==> src/rtl/mc_cpu_pkg.sv <==
// mc_cpu_pkg
// Shared definitions for the multicycle CPU controller: opcode constants,
// controller state encoding, instruction field positions and small decode
// helpers. Imported by mc_regfile and mc_control_unit.
`timescale 1ns/1ps
package mc_cpu_pkg;

    localparam int DATA_W   = 32;
    localparam int INSTR_W  = 32;
    localparam int NUM_REGS = 8;
    localparam int REG_AW   = 3;

    // Instruction layout: [31:29] opcode, [28:26] rd, [25:23] rs0,
    // [22:20] rs1, [19:0] signed word offset (branches only).
    localparam int OPC_HI = 31;
    localparam int OPC_LO = 29;
    localparam int RD_HI  = 28;
    localparam int RD_LO  = 26;
    localparam int RS0_HI = 25;
    localparam int RS0_LO = 23;
    localparam int RS1_HI = 22;
    localparam int RS1_LO = 20;
    localparam int OFF_HI = 19;
    localparam int OFF_LO = 0;

    typedef enum logic [2:0] {
        OP_NOP  = 3'b000,
        OP_HALT = 3'b001,
        OP_BEQ  = 3'b010,
        OP_BLT  = 3'b011,
        OP_ADD  = 3'b100,
        OP_SUB  = 3'b101,
        OP_AND  = 3'b110,
        OP_OR   = 3'b111
    } opcode_t;

    typedef enum logic [2:0] {
        ST_FETCH  = 3'd0,
        ST_WAIT   = 3'd1,
        ST_DECODE = 3'd2,
        ST_EXEC   = 3'd3,
        ST_WB     = 3'd4,
        ST_HALT   = 3'd5
    } ctrl_state_t;

    // All register-writing ALU operations have the top opcode bit set.
    function automatic logic is_alu_op(input logic [2:0] op);
        return op[2];
    endfunction

    function automatic logic is_branch(input logic [2:0] op);
        return (op == OP_BEQ) || (op == OP_BLT);
    endfunction

endpackage

==> src/rtl/mc_regfile.sv <==
// mc_regfile
// 8 x 32 register file: two combinational read ports, one synchronous
// write port, asynchronous active-high reset clearing every register.
//
// Configuration macro: MC_CTRL_R0_ZERO_EN
//   defined   -> r0 always reads 0 and writes to r0 are dropped
//   undefined -> r0 is an ordinary register
//
// Ports:
//   clk_i, rst_i           clock, async active-high reset
//   raddr0_i / rdata0_o    read port 0
//   raddr1_i / rdata1_o    read port 1
//   we_i, waddr_i, wdata_i write port (written on the rising edge)
`timescale 1ns/1ps
module mc_regfile
    import mc_cpu_pkg::*;
(
    input  logic              clk_i,
    input  logic              rst_i,
    input  logic [REG_AW-1:0] raddr0_i,
    input  logic [REG_AW-1:0] raddr1_i,
    output logic [DATA_W-1:0] rdata0_o,
    output logic [DATA_W-1:0] rdata1_o,
    input  logic              we_i,
    input  logic [REG_AW-1:0] waddr_i,
    input  logic [DATA_W-1:0] wdata_i
);

    logic [DATA_W-1:0] regs_q [NUM_REGS];
    logic              wr_en;

`ifdef MC_CTRL_R0_ZERO_EN
    assign wr_en    = we_i && (waddr_i != '0);
    assign rdata0_o = (raddr0_i == '0) ? '0 : regs_q[raddr0_i];
    assign rdata1_o = (raddr1_i == '0) ? '0 : regs_q[raddr1_i];
`else
    assign wr_en    = we_i;
    assign rdata0_o = regs_q[raddr0_i];
    assign rdata1_o = regs_q[raddr1_i];
`endif

    always_ff @(posedge clk_i or posedge rst_i) begin
        if (rst_i) begin
            for (int i = 0; i < NUM_REGS; i++) begin
                regs_q[i] <= '0;
            end
        end else if (wr_en) begin
            regs_q[waddr_i] <= wdata_i;
        end
    end

endmodule

==> src/rtl/mc_control_unit.sv <==
// mc_control_unit
// Multicycle FETCH -> WAIT -> DECODE -> EXEC -> WB controller. Owns the PC,
// the instruction register and the register file, drives an external
// combinational ALU and applies its result / branch decision.
//
// Configuration macro: MC_CTRL_R0_ZERO_EN (handled inside mc_regfile).
//
// Ports:
//   clk, rst                      clock, async active-high reset
//   imem_req, imem_addr           one-cycle fetch request at address PC
//   imem_valid, imem_data         instruction return
//   alu_ip_0, alu_ip_1, alu_opcode ALU operands / opcode (000 outside EXEC)
//   alu_op_0, alu_change_pc       ALU result / branch-taken (used in EXEC only)
//   halted, pc_out                HALT indication, current PC
//
// Fetch handshake: imem_req is a single-cycle pulse issued in FETCH. The
// memory answers with imem_valid high for the cycle in which imem_data holds
// the instruction; only the WAIT state samples it, so a valid seen in the
// FETCH cycle itself or in any later state is ignored.
`timescale 1ns/1ps
module mc_control_unit
    import mc_cpu_pkg::*;
#(
    parameter int PC_W = 8
) (
    input  logic            clk,
    input  logic            rst,
    output logic            imem_req,
    output logic [PC_W-1:0] imem_addr,
    input  logic            imem_valid,
    input  logic [31:0]     imem_data,
    output logic [31:0]     alu_ip_0,
    output logic [31:0]     alu_ip_1,
    output logic [2:0]      alu_opcode,
    input  logic [31:0]     alu_op_0,
    input  logic            alu_change_pc,
    output logic            halted,
    output logic [PC_W-1:0] pc_out
);

    ctrl_state_t     state_q, state_d;
    logic [PC_W-1:0] pc_q, pc_d;
    logic [31:0]     ir_q, ir_d;
    logic [31:0]     a_q, a_d;
    logic [31:0]     b_q, b_d;
    logic [31:0]     alu_out_q, alu_out_d;
    logic            taken_q, taken_d;

    logic [2:0]        ir_op;
    logic [REG_AW-1:0] ir_rd, ir_rs0, ir_rs1;
    logic [PC_W-1:0]   br_off;
    logic [31:0]       rf_rdata0, rf_rdata1;
    logic              rf_we;

    assign ir_op  = ir_q[OPC_HI:OPC_LO];
    assign ir_rd  = ir_q[RD_HI:RD_LO];
    assign ir_rs0 = ir_q[RS0_HI:RS0_LO];
    assign ir_rs1 = ir_q[RS1_HI:RS1_LO];
    // Sign-extend the word offset, then keep PC_W bits so the add wraps
    // modulo the instruction memory size.
    assign br_off = PC_W'(signed'(ir_q[OFF_HI:OFF_LO]));

    mc_regfile u_regfile (
        .clk_i    (clk),
        .rst_i    (rst),
        .raddr0_i (ir_rs0),
        .raddr1_i (ir_rs1),
        .rdata0_o (rf_rdata0),
        .rdata1_o (rf_rdata1),
        .we_i     (rf_we),
        .waddr_i  (ir_rd),
        .wdata_i  (alu_out_q)
    );

    always_ff @(posedge clk or posedge rst) begin
        if (rst) begin
            state_q   <= ST_FETCH;
            pc_q      <= '0;
            ir_q      <= '0;
            a_q       <= '0;
            b_q       <= '0;
            alu_out_q <= '0;
            taken_q   <= 1'b0;
        end else begin
            state_q   <= state_d;
            pc_q      <= pc_d;
            ir_q      <= ir_d;
            a_q       <= a_d;
            b_q       <= b_d;
            alu_out_q <= alu_out_d;
            taken_q   <= taken_d;
        end
    end

    always_comb begin
        state_d    = state_q;
        pc_d       = pc_q;
        ir_d       = ir_q;
        a_d        = a_q;
        b_d        = b_q;
        alu_out_d  = alu_out_q;
        taken_d    = taken_q;
        rf_we      = 1'b0;
        alu_opcode = OP_NOP;

        case (state_q)
            ST_FETCH: begin
                state_d = ST_WAIT;
            end
            ST_WAIT: begin
                if (imem_valid) begin
                    ir_d    = imem_data;
                    state_d = ST_DECODE;
                end
            end
            ST_DECODE: begin
                if (ir_op == OP_HALT) begin
                    state_d = ST_HALT;
                end else if (ir_op == OP_NOP) begin
                    state_d = ST_WB;
                end else begin
                    // A/B are also the ALU operand drivers, so they are only
                    // reloaded on the way into EXEC; otherwise the operands
                    // keep the values of the last executed instruction.
                    a_d     = rf_rdata0;
                    b_d     = rf_rdata1;
                    state_d = ST_EXEC;
                end
            end
            ST_EXEC: begin
                alu_opcode = ir_op;
                alu_out_d  = alu_op_0;
                taken_d    = alu_change_pc;
                state_d    = ST_WB;
            end
            ST_WB: begin
                state_d = ST_FETCH;
                if (is_alu_op(ir_op)) begin
                    rf_we = 1'b1;
                end
                if (is_branch(ir_op) && taken_q) begin
                    pc_d = pc_q + br_off;
                end else begin
                    pc_d = pc_q + PC_W'(1);
                end
            end
            ST_HALT: begin
                state_d = ST_HALT;
            end
            default: begin
                state_d = ST_FETCH;
            end
        endcase
    end

    // Gated with rst so the request stays low while reset is held even
    // though the state register already sits in FETCH.
    assign imem_req  = (state_q == ST_FETCH) && !rst;
    assign imem_addr = pc_q;
    assign pc_out    = pc_q;
    assign alu_ip_0  = a_q;
    assign alu_ip_1  = b_q;
    assign halted    = (state_q == ST_HALT);

endmodule

==> config.mk <==
export PLATFORM = asap7
export DESIGN_NAME = mc_control_unit
export DESIGN_NICKNAME = d
export VERILOG_FILES = /design/src/rtl/mc_cpu_pkg.sv /design/src/rtl/mc_regfile.sv /design/src/rtl/mc_control_unit.sv
export SDC_FILE = /design/constraint.sdc
export NUM_CORES = 1
export LEC_CHECK = 0
export BUFFER_PORTS_ARGS = -buffer_cell BUFx2_ASAP7_75t_R
export CORE_ASPECT_RATIO = 0.5
export CORE_UTILIZATION = 45
export CORNER = TC
export DETAILED_ROUTE_END_ITERATION = 12
export SLEW_MARGIN = 10
export SYNTH_ARGS = -nofsm -noshare
export SYNTH_HDL_FRONTEND = slang
export SYNTH_HIERARCHICAL = 1
export SYNTH_MINIMUM_KEEP_SIZE = 0
export SYNTH_SLANG_ARGS = --single-unit
export TNS_END_PERCENT = 1
==> constraint.sdc <==
# times in ps, capacitances in fF
create_clock -name clk -period 1122 [get_ports clk]
set_clock_uncertainty 20 [all_clocks]
set_input_delay 56.1 -clock clk [delete_from_list [all_inputs] [get_ports clk]]
set_output_delay 56.1 -clock clk [all_outputs]
set_load 1 [all_outputs]
==> impl_metrics.ini, run 1 <==
[status]
outcome = finished clean

[global_route]
grt_overflow_total = 0
grt_usage = 0.09963
grt_pass1_vias = 19910
grt_pass1_wl_um = 10630
grt_max_degree = 161

[finish]
fill_cells = 3826
drive_gt1_frac = 0.3619
stdcell_area_um2 = 356.3
syn2layout_area_growth_pct = 11.85
final_cells = 3063
multiInputGateArea_um2 = 140.7
final_util = 0.5089
seqCellArea_um2 = 145.6
antenna_cells = 0
nets = 2944

[worst_hold_path]
hold_path_startpoint = imem_data[1]
hp-class = in2reg
hold_end = ir_q[1]
whs_path_depth = 5

[sta]
worstMarginPinSlew_ps = 278.5
period_share = 0.5058
grt_setup_unrepaired = false
report.final.setup_viol = 0
setup_slack_ps = 554.5
final.setup.tns_ps = 0
min_period_ps = 567.5
slew_headroom = 0.1296
report.final.slew_viol_count = 0
max_freq_mhz = 1762
hold_viol = 0

[routing]
via_per_inst = 7.384
ant_nets = 0
wirelength_um = 6955
route.detailed.drc = 0
drt_iter0_markers = 535
routedWlPerCell_um = 2.271
drtPass1Iterations = 4
vias = 22620

[pwr]
powerDensity_nw_per_um2 = 6783
p_leak_nw = 244.2
peakVddDrop_v = 0.002629

[logic_synthesis]
synth_cell_type_count = 29
ys_ff_latch = 384
yosys_warnings = 33
syn_area_per_cell_um2 = 0.1374
synth.yosys.seq_area_share = 0.4569
synthCells = 2318
synth_area_um2 = 318.6

[floorplanning]
core-area_um2 = 700.2
io_pins = 153
die_width_um = 39.63
start_util = 0.4550
num_rows = 69
die_h_um = 20.81
die-area_um2 = 824.8

[run]
drv_cap = 0

[place]
dp_slack_ps = 568.8
dp_hpwl_um = 3881
placedInstanceArea_um2 = 335.3
dp_cells = 2859
port_buffers = 140
gp_congestion = 0.5568

[critical_path]
rrSetupSlack_ps = 555
rr_worst_depth = 8
cp_common_cell = INVx1
cp.arrival_ps = 618
required_ps = 1173
crit_fanout = 46
r2r-end = u_regfile/regs_q[239]
cp-end-kind = flop
startpoint_type = flop
slowest_stage = OR4x1
crit_chain = INVx1, AND3x1, AND2x2, INVx1, OR4x1, BUFx3, NAND2x1, OA21x2
path_class = reg2reg
reg2reg_from = state_q[2]
critPathMaxStageDelay_ps = 114

[clocking]
cts_tree = built
cts_buffers = 21
clockBufferDepth = 3
clk_pin_slew_ps = 24
clock-sinks = 384
clock_latency_ps = 98
root_buffer = BUFx8
cts_setup_buffers = 0
htreeDepth = 1
==> how the worst max path moves through the flow <==
| stage | end | slack (ps) | start | cells after the start |
|---|---|---|---|---|
| 2_1_floorplan | u_regfile/regs_q[0] | 339 | rst | 1 |
| 3_3_place_gp | u_regfile/regs_q[240] | 575 | state_q[2] | 8 |
| 3_5_place_dp | u_regfile/regs_q[239] | 569 | state_q[2] | 8 |
| 4_1_cts | u_regfile/regs_q[239] | 560 | state_q[2] | 8 |
| 5_1_grt | u_regfile/regs_q[242] | 537 | state_q[2] | 8 |
| 6_report | u_regfile/regs_q[239] | 555 | state_q[2] | 8 |
==> cell families (layout without fill, tap and decap cells) <==
kind of cell | Yosys count | after routing | synth area share
and+or+nand+nor | 760 | 760 | 0.2123
adders and majority gates | 2 | 2 | 0.001053
DFF | 384 | 384 | 0.4569
buffers and inverters | 501 | 691 | 0.1010
xor gates and xnor gates | 8 | 8 | 0.004027
AOI/OAI and AO/OA | 661 | 661 | 0.2244
other | 2 | 384 | 0.0002746
==> cells in the final DEF, fill, tap and decap left out, types with 2 or more instances in the layout <==
cell type | netlist | routed
OR3x1 | 19 | 19
NOR2x1 | 11 | 11
INVx4 | 0 | 7
NAND2x1 | 636 | 636
INVx3 | 0 | 2
OR4x1 | 68 | 68
INVx1 | 321 | 317
BUFx10 | 0 | 3
XNOR2x2 | 8 | 8
BUFx16f | 0 | 18
BUFx3 | 37 | 20
BUFx8 | 0 | 6
AND2x2 | 9 | 9
OAI21x1 | 4 | 4
OA211x2 | 259 | 259
BUFx2 | 112 | 309
OR2x2 | 7 | 7
AO221x1 | 3 | 3
AND3x1 | 5 | 5
AND4x1 | 2 | 2
AO21x1 | 7 | 7
TIEHIx1 | 2 | 384
OA21x2 | 385 | 385
BUFx6f | 7 | 5
OA222x2 | 2 | 2
DFFASRHQNx1 | 384 | 384
==> report_power, final <==
part	internal (mW)	switching (mW)
registers	0.690	0.214
logic	0.660	0.560
clock network	0.144	0.149
total	1.49	0.923
==> critical path, delay by kind of cell (launching register included) <==
kind                   cells  cell delay (ps)
AND/OR/NAND/NOR            4              253
buffers and inverters      3              144
flip-flops                 1               74
AO/OA/AOI/OAI              1               26
==> state kept, by name, indices dropped and copies added (netlist names) <==
register,cells
u_regfile/regs_q,256
alu_ip_0,32
alu_ip_1,32
alu_out_q,32
ir_q,20
imem_addr,8
state_q,3
taken_q,1
==> area by class of cell <==
type	instances	share of cell area
timing repair buffer	332	0.07115
clock buffer	30	0.02111
sequential	384	0.4085
tap	173	0.01416
multi-input combinational	1431	0.3950
inverter	321	0.03989
tie	384	0.04714
clock inverter	8	0.003069
==> repair_timing <==
| item | in CTS | in global routing |
|---|---|---|
| endpoints found under the setup margin | 0 | 0 |
| hold endpoints to repair | 140 | 0 |
| hold buffers | 165 | 0 |
| gates resized for setup | 0 | 0 |
==> routing by layer <==
metal | track usage | wire [um]
M2 | 0.2613 | 2939
M3 | 0.1976 | 3287
M4 | 0.01655 | 602
M5 | 0.01128 | 125
M6 | 0 | 0
M7 | 0 | 0
==> synth_stat cells (all sizes together) <==
| master | instances | area [um2] |
|---|---|---|
| AND2 | 9 | 0.7873 |
| AND3 | 5 | 0.4374 |
| AND4 | 2 | 0.2041 |
| AND5 | 1 | 0.1166 |
| AO21 | 7 | 0.6124 |
| AO221 | 3 | 0.4374 |
| AOI21 | 1 | 0.1166 |
| BUF | 180 | 18.14 |
| DFFASRHQN | 384 | 145.6 |
| FA | 1 | 0.2041 |
| INV | 321 | 14.04 |
| MAJ | 1 | 0.1312 |
| NAND2 | 636 | 55.64 |
| NAND3 | 1 | 0.1604 |
| NOR2 | 11 | 0.9623 |
| OA21 | 385 | 39.29 |
| OA211 | 259 | 30.21 |
| OA222 | 2 | 0.3499 |
| OAI21 | 4 | 0.4666 |
| OR2 | 8 | 0.7290 |
| OR3 | 19 | 1.662 |
| OR4 | 68 | 6.940 |
| TIEHI | 2 | 0.08748 |
| XNOR2 | 8 | 1.283 |
==> per-stage QoR <==
step | hold slack [ps] | power, mW
after detailed placement | 50.11 | 2.080
after floorplan | 46.77 | 1.969
final | 4.816 | 2.417
after global placement | 50.08 | 2.073
after global routing | 2.911 | 2.509
after CTS | 0.06554 | 2.414
(Power assumes the default switching activity.)
==> run 2: changes to the inputs <==
--- a/config.mk
+++ b/config.mk
@@ -10,6 +10,7 @@
 export CORE_UTILIZATION = 45
 export CORNER = TC
 export DETAILED_ROUTE_END_ITERATION = 12
+export PLACE_DENSITY = 0.66
 export SLEW_MARGIN = 10
 export SYNTH_ARGS = -nofsm -noshare
 export SYNTH_HDL_FRONTEND = slang
==> constraint.sdc (replaced) <==
# times in ps, capacitances in fF
create_clock -name clk -period 504 [get_ports clk]
set_clock_uncertainty 20 [all_clocks]
set_input_delay 25.2 -clock clk [delete_from_list [all_inputs] [get_ports clk]]
set_output_delay 25.2 -clock clk [all_outputs]
set_load 1 [all_outputs]
==> impl_metrics.ini, run 2 (synthesized netlist as in run 1, its figures left out) <==
[status]
outcome = finished clean

[clocking]
clk_pin_slew_ps = 19
cts_buffers = 20
htreeDepth = 1
clock_latency_ps = 95
root_buffer = BUFx8
cts_tree = built
clockBufferDepth = 3
clock-sinks = 384

[sta]
grt_setup_unrepaired = false
slew_headroom = 0.2017
min_period_ps = 468.1
worstMarginPinSlew_ps = 255.4
report.final.setup_viol = 0
period_share = 0.9287
report.final.slew_viol_count = 0
hold_viol = 0
max_freq_mhz = 2136

[critical_path]
startpoint_type = flop
cp_common_cell = OA21x2
slowest_stage = DFFASRHQNx1
rrSetupSlack_ps = 36
crit_family = compound AO/OA/AOI/OAI gates
cp.depth = 12
crit_chain = AND4x1, NOR2x1, FAx1, AO221x1, OA21x2, OA21x2, AND2x2, OA21x2, AO21x1, AND5x1, AO21x1, XNOR2x2
cp_num_buf_inv = 0
cp.arrival_ps = 534
rr_worst_depth = 12
cp-end-kind = flop
crit_fanout = 5
setup.worst_path.end = imem_addr[6]
required_ps = 570
critPathMaxStageDelay_ps = 78
r2r-end = imem_addr[6]
path_class = reg2reg
cp-startpoint = ir_q[31]
reg2reg_from = ir_q[31]

[routing]
wirelength_um = 6923
ant_nets = 0
routedWlPerCell_um = 2.168
route.detailed.drc = 0
wl_m4_um = 716
vias = 23100
wl_m2_um = 2822
via_per_inst = 7.235
wl_m3_um = 3235
drt_iter0_markers = 636
drtPass1Iterations = 5

[pwr]
power.internal_mw = 3.326
finalPower_mw = 5.367
powerDensity_nw_per_um2 = 14630
peakVddDrop_v = 0.005007
p_sw_mw = 2.040
clock_power_share = 0.114
seq_power_share = 0.375
p_comb_frac = 0.510
swShare = 0.3802
p_leak_nw = 258.5

[global_route]
grt_usage = 0.09942
grt_pass1_vias = 20460
grt_overflow_total = 0
grt_max_degree = 89
grt_pass1_wl_um = 10720

[finish]
regMostFlops = u_regfile/regs_q
syn2layout_area_growth_pct = 15.14
antenna_cells = 0
final_cells = 3193
drive_gt1_frac = 0.3894
largest_reg_flops = 256
fill_cells = 3643
mostFrequentLayoutCells = NAND2x1, BUFx2, OA21x2
final_common_cell = NAND2x1
nets = 3078

[floorplanning]
die_h_um = 20.81
die_width_um = 39.63
num_rows = 69
core-area_um2 = 700.2
start_util = 0.4550
die-area_um2 = 824.8
io_pins = 153

[run]
drv_cap = 0

[place]
gp_congestion = 0.5529
dp_cells = 2886
dp_hpwl_um = 4020
port_buffers = 140

[worst_hold_path]
hp-class = in2reg
run 2: power by group through the flow:
| stage | Combinational (mW) | Clock, mW | Sequential [mW] |
|---|---|---|---|
| 2_1_floorplan | 2.41 | 0 | 1.97 |
| 3_3_place_gp | 2.58 | 0 | 2.04 |
| 3_5_place_dp | 2.61 | 0 | 2.03 |
| 4_1_cts | 2.73 | 0.621 | 2.02 |
| 5_1_grt | 2.87 | 0.646 | 2.05 |
| 6_report | 2.74 | 0.614 | 2.01 |
run 2: worst min path at each step:
stage                       from  depth (start not counted)             to
finish                imem_valid                          8     state_q[0]
global route          imem_valid                          8     state_q[0]
CTS                 alu_op_0[15]                          6  alu_out_q[15]
detailed placement           rst                          2   alu_out_q[5]
global placement             rst                          2   alu_out_q[5]
floorplan            alu_op_0[0]                          1   alu_out_q[0]
run 2: area by class of cell:
cell class | count | area (um2) | area share
clock buffers | 29 | 7.348 | 0.02003
clock inverters | 4 | 0.3208 | 0.0008745
inverters | 321 | 14.24 | 0.03883
multi-input cells | 1431 | 140.7 | 0.3837
flip-flops and latches | 384 | 145.6 | 0.3969
well taps | 173 | 5.045 | 0.01375
tie cells | 384 | 16.80 | 0.04579
repair buffers | 467 | 36.74 | 0.1002
run 2: worst min-delay path, stage by stage:
cell	delay, ps
BUFx2	13
BUFx2	16
BUFx2	16
NAND2x1	9
BUFx2	20
AOI21x1	12
AO221x1	19
NAND2x1	7
run 2: what timing repair did:
action	CTS	global route
setup buffers	0	0
resized for setup	0	0
hold buffers	273	1
endpoints found under the hold margin	438	1
setup endpoints to repair	0	0
run 2: routing by layer:
metal  GRT usage  vias to the layer above  part of all wire
M1             -                     8557                 -
M2        0.2628                    12930              0.41
M3        0.1932                     1454              0.47
M4       0.01779                      155              0.10
M5       0.01308                        2             0.021
M6             0                        0           0.00014
M7             0                        -                 0
run 2: through the flow:
step / setup WS (ps) / cell area (um2) / hold slack [ps] / utilization / setup TNS [ps]
6_report: 35.94 / 366.8 / 8.568 / 0.5239 / 0
3_5_place_dp: 46.27 / 339.2 / 20.87 / 0.4844 / 0
3_3_place_gp: 52.12 / 339.2 / 20.79 / 0.4844 / 0
2_1_floorplan: -24.38 / 335.3 / 15.87 / - / -26.61
5_1_grt: 27.63 / 366.8 / 7.755 / 0.5239 / 0
4_1_cts: 42.22 / 366.7 / 0.1452 / 0.5238 / 0
==> run 3: changes to the inputs <==
--- a/config.mk
+++ b/config.mk
@@ -5,16 +5,17 @@
 export SDC_FILE = /design/constraint.sdc
 export NUM_CORES = 1
 export LEC_CHECK = 0
+export ABC_AREA = 1
 export BUFFER_PORTS_ARGS = -buffer_cell BUFx2_ASAP7_75t_R
 export CORE_ASPECT_RATIO = 0.5
-export CORE_UTILIZATION = 45
+export CORE_UTILIZATION = 50
 export CORNER = TC
 export DETAILED_ROUTE_END_ITERATION = 12
-export PLACE_DENSITY = 0.66
+export PLACE_DENSITY = 0.72
 export SLEW_MARGIN = 10
 export SYNTH_ARGS = -nofsm -noshare
 export SYNTH_HDL_FRONTEND = slang
 export SYNTH_HIERARCHICAL = 1
 export SYNTH_MINIMUM_KEEP_SIZE = 0
 export SYNTH_SLANG_ARGS = --single-unit
-export TNS_END_PERCENT = 1
+export TNS_END_PERCENT = 100
==> impl_metrics.ini, run 3 <==
[sta]
grt_setup_unrepaired = false
final.setup.tns_ps = 0
report.final.slew_viol_count = 0
slew_headroom = 0.1390
max_freq_mhz = 2157
hold_viol = 0
worstMarginPinSlew_ps = 275.5
period_share = 0.9199
min_period_ps = 463.6
setup_slack_ps = 40.38
report.final.setup_viol = 0
holdWs_ps = 7.203

[routing]
via_per_inst = 7.132
vias = 25910
routedWlPerCell_um = 2.149
ant_nets = 0
route.detailed.drc = 0
wirelength_um = 7808
drt_iter0_markers = 601
drtPass1Iterations = 4

[clocking]
cts_tree = built
cts_buffers = 21
clock_latency_ps = 94
root_buffer = BUFx8
clk_pin_slew_ps = 20
cts_setup_buffers = 0
cts_resized = 0
htreeDepth = 1
clock-sinks = 384
clockBufferDepth = 3

[finish]
antenna_cells = 0
regMostFlops = u_regfile/regs_q
largest_reg_flops = 256
final_common_cell = NOR2x1
mostFrequentLayoutCells = NOR2x1, INVx1, DFFASRHQNx1, TIEHIx1, AO21x1
fill_cells = 3778
final_util = 0.5729
drive_gt1_frac = 0.1893
nets = 3516
syn2layout_area_growth_pct = 13.05

[logic_synthesis]
synth_cell_type_count = 32
yosysMostFrequentCell = INVx1
yosys.area.top_type_share = 0.4096
yosys-top-cells-area = DFFASRHQNx1, NOR2x1, AO21x1
synthCells = 2828
async_flop_share = 1.000
synth_area_um2 = 355.4
synth_ff_type = DFFASRHQNx1
syn_area_per_cell_um2 = 0.1257
yosysTopAreaCell = DFFASRHQNx1
synth.yosys.seq_area_share = 0.4096
yosys_warnings = 33
ys_ff_latch = 384
synth_common_cells = INVx1, NOR2x1, DFFASRHQNx1, AO21x1, NAND2x1

[critical_path]
cp-startpoint = state_q[0]
startpoint_type = flop
setup.worst_path.end = ir_q[7]
cp.arrival_ps = 518
reg2reg_from = state_q[0]
cp-end-kind = flop
path_class = reg2reg
rr_worst_depth = 7
rrSetupSlack_ps = 40
r2r-end = ir_q[7]
required_ps = 559
crit_fanout = 25

[pwr]
power.internal_mw = 2.499
swShare = 0.4681
peakVddDrop_v = 0.005507
p_sw_mw = 2.200
p_leak_nw = 294.7
powerDensity_nw_per_um2 = 11700
p_comb_frac = 0.583
seq_power_share = 0.274
clock_power_share = 0.143

[floorplanning]
start_util = 0.5068
die_h_um = 20.85
core-area_um2 = 701.2
num_rows = 69
die_width_um = 39.70
io_pins = 153
die-area_um2 = 827.8

[worst_hold_path]
hp-class = in2async

[global_route]
grt_overflow_total = 0
grt_pass1_wl_um = 12180
grt_max_degree = 147
grt_pass1_vias = 23870
grt_usage = 0.1132

[place]
port_buffers = 140
dp_hpwl_um = 4697
gp_congestion = 0.5550
dp_slack_ps = 79.16

[run]
drv_cap = 0

[status]
outcome = finished clean
## run 3: cells by family (layout without fill, tap and decap cells)
kind of cell             Yosys count  count (layout)  synth area share
AO/OA/AOI/OAI                    788             788            0.2276
XOR/XNOR                           9               9          0.004103
adder cells (fa/ha/maj)            1               1         0.0005744
buffers and inverters            632             882            0.1044
flip-flops                       384             384            0.4096
other                              2             384         0.0002462
AND/OR/NAND/NOR                 1012            1012            0.2534
## run 3: what timing repair did
item | 4_1_cts | 5_1_grt
hold endpoints to repair | 315 | 0
setup endpoints to repair | 0 | 0
hold buffers | 220 | 0
## run 3: power groups by stage
stage	sequential [mW]	clock (mW)	combinational, mW
CTS	1.29	0.672	2.72
finish	1.29	0.671	2.74
global placement	1.30	0	2.58
detailed placement	1.31	0	2.60
floorplan	1.29	0	2.32
global route	1.30	0.699	2.86
## run 3: worst min-delay path by stage
| stage | startpoint | slack (ps) | depth (start not counted) | endpoint |
|---|---|---|---|---|
| after floorplan | imem_data[7] | 16 | 1 | ir_q[7] |
| after global placement | rst | 25 | 2 | u_regfile/regs_q[27] |
| after detailed placement | rst | 25 | 2 | u_regfile/regs_q[91] |
| after CTS | alu_op_0[17] | 3 | 7 | alu_out_q[17] |
| after global routing | alu_op_0[16] | 4 | 7 | alu_out_q[16] |
| final | rst | 7 | 6 | ir_q[6] |
## run 3: critical path: stages, from the launching register on
cell         delay (ps)
DFFASRHQNx1          68
INVx1                19
BUFx3                46
AND3x1              100
NAND2x1             105
NAND2x1              33
OA21x2               27
BUFx2                19
## run 3: layout make-up
type	instances	area (um2)	share of cell area
Tap cell	173	5.045	0.01256
Sequential cell	384	145.6	0.3624
Inverter	437	20.05	0.04990
Tie cell	384	16.80	0.04181
Clock buffer	33	8.398	0.02091
Timing Repair Buffer	409	32.75	0.08152
Multi-Input combinational cell	1810	172.6	0.4297
Clock inverter	3	0.5103	0.001270
## run 3: stage by stage
stage	power, mW	cells	area [um2]
after floorplan	3.608	3210	372.1
after global placement	3.885	3376	376.3
after detailed placement	3.911	3376	376.3
after CTS	4.683	3632	401.3
after global routing	4.869	3633	401.7
final	4.699	3633	401.7
## run 3: metal layers
metal	wire [um]	share of wire	track usage	vias to the layer above
M4	844	0.11	0.01581	166
M5	165	0.021	0.01462	0
M3	4034	0.52	0.2474	1574
M2	2763	0.35	0.2702	14530
M7	0	0	0	-
M6	0	0	0	0
M1	-	-	-	9637
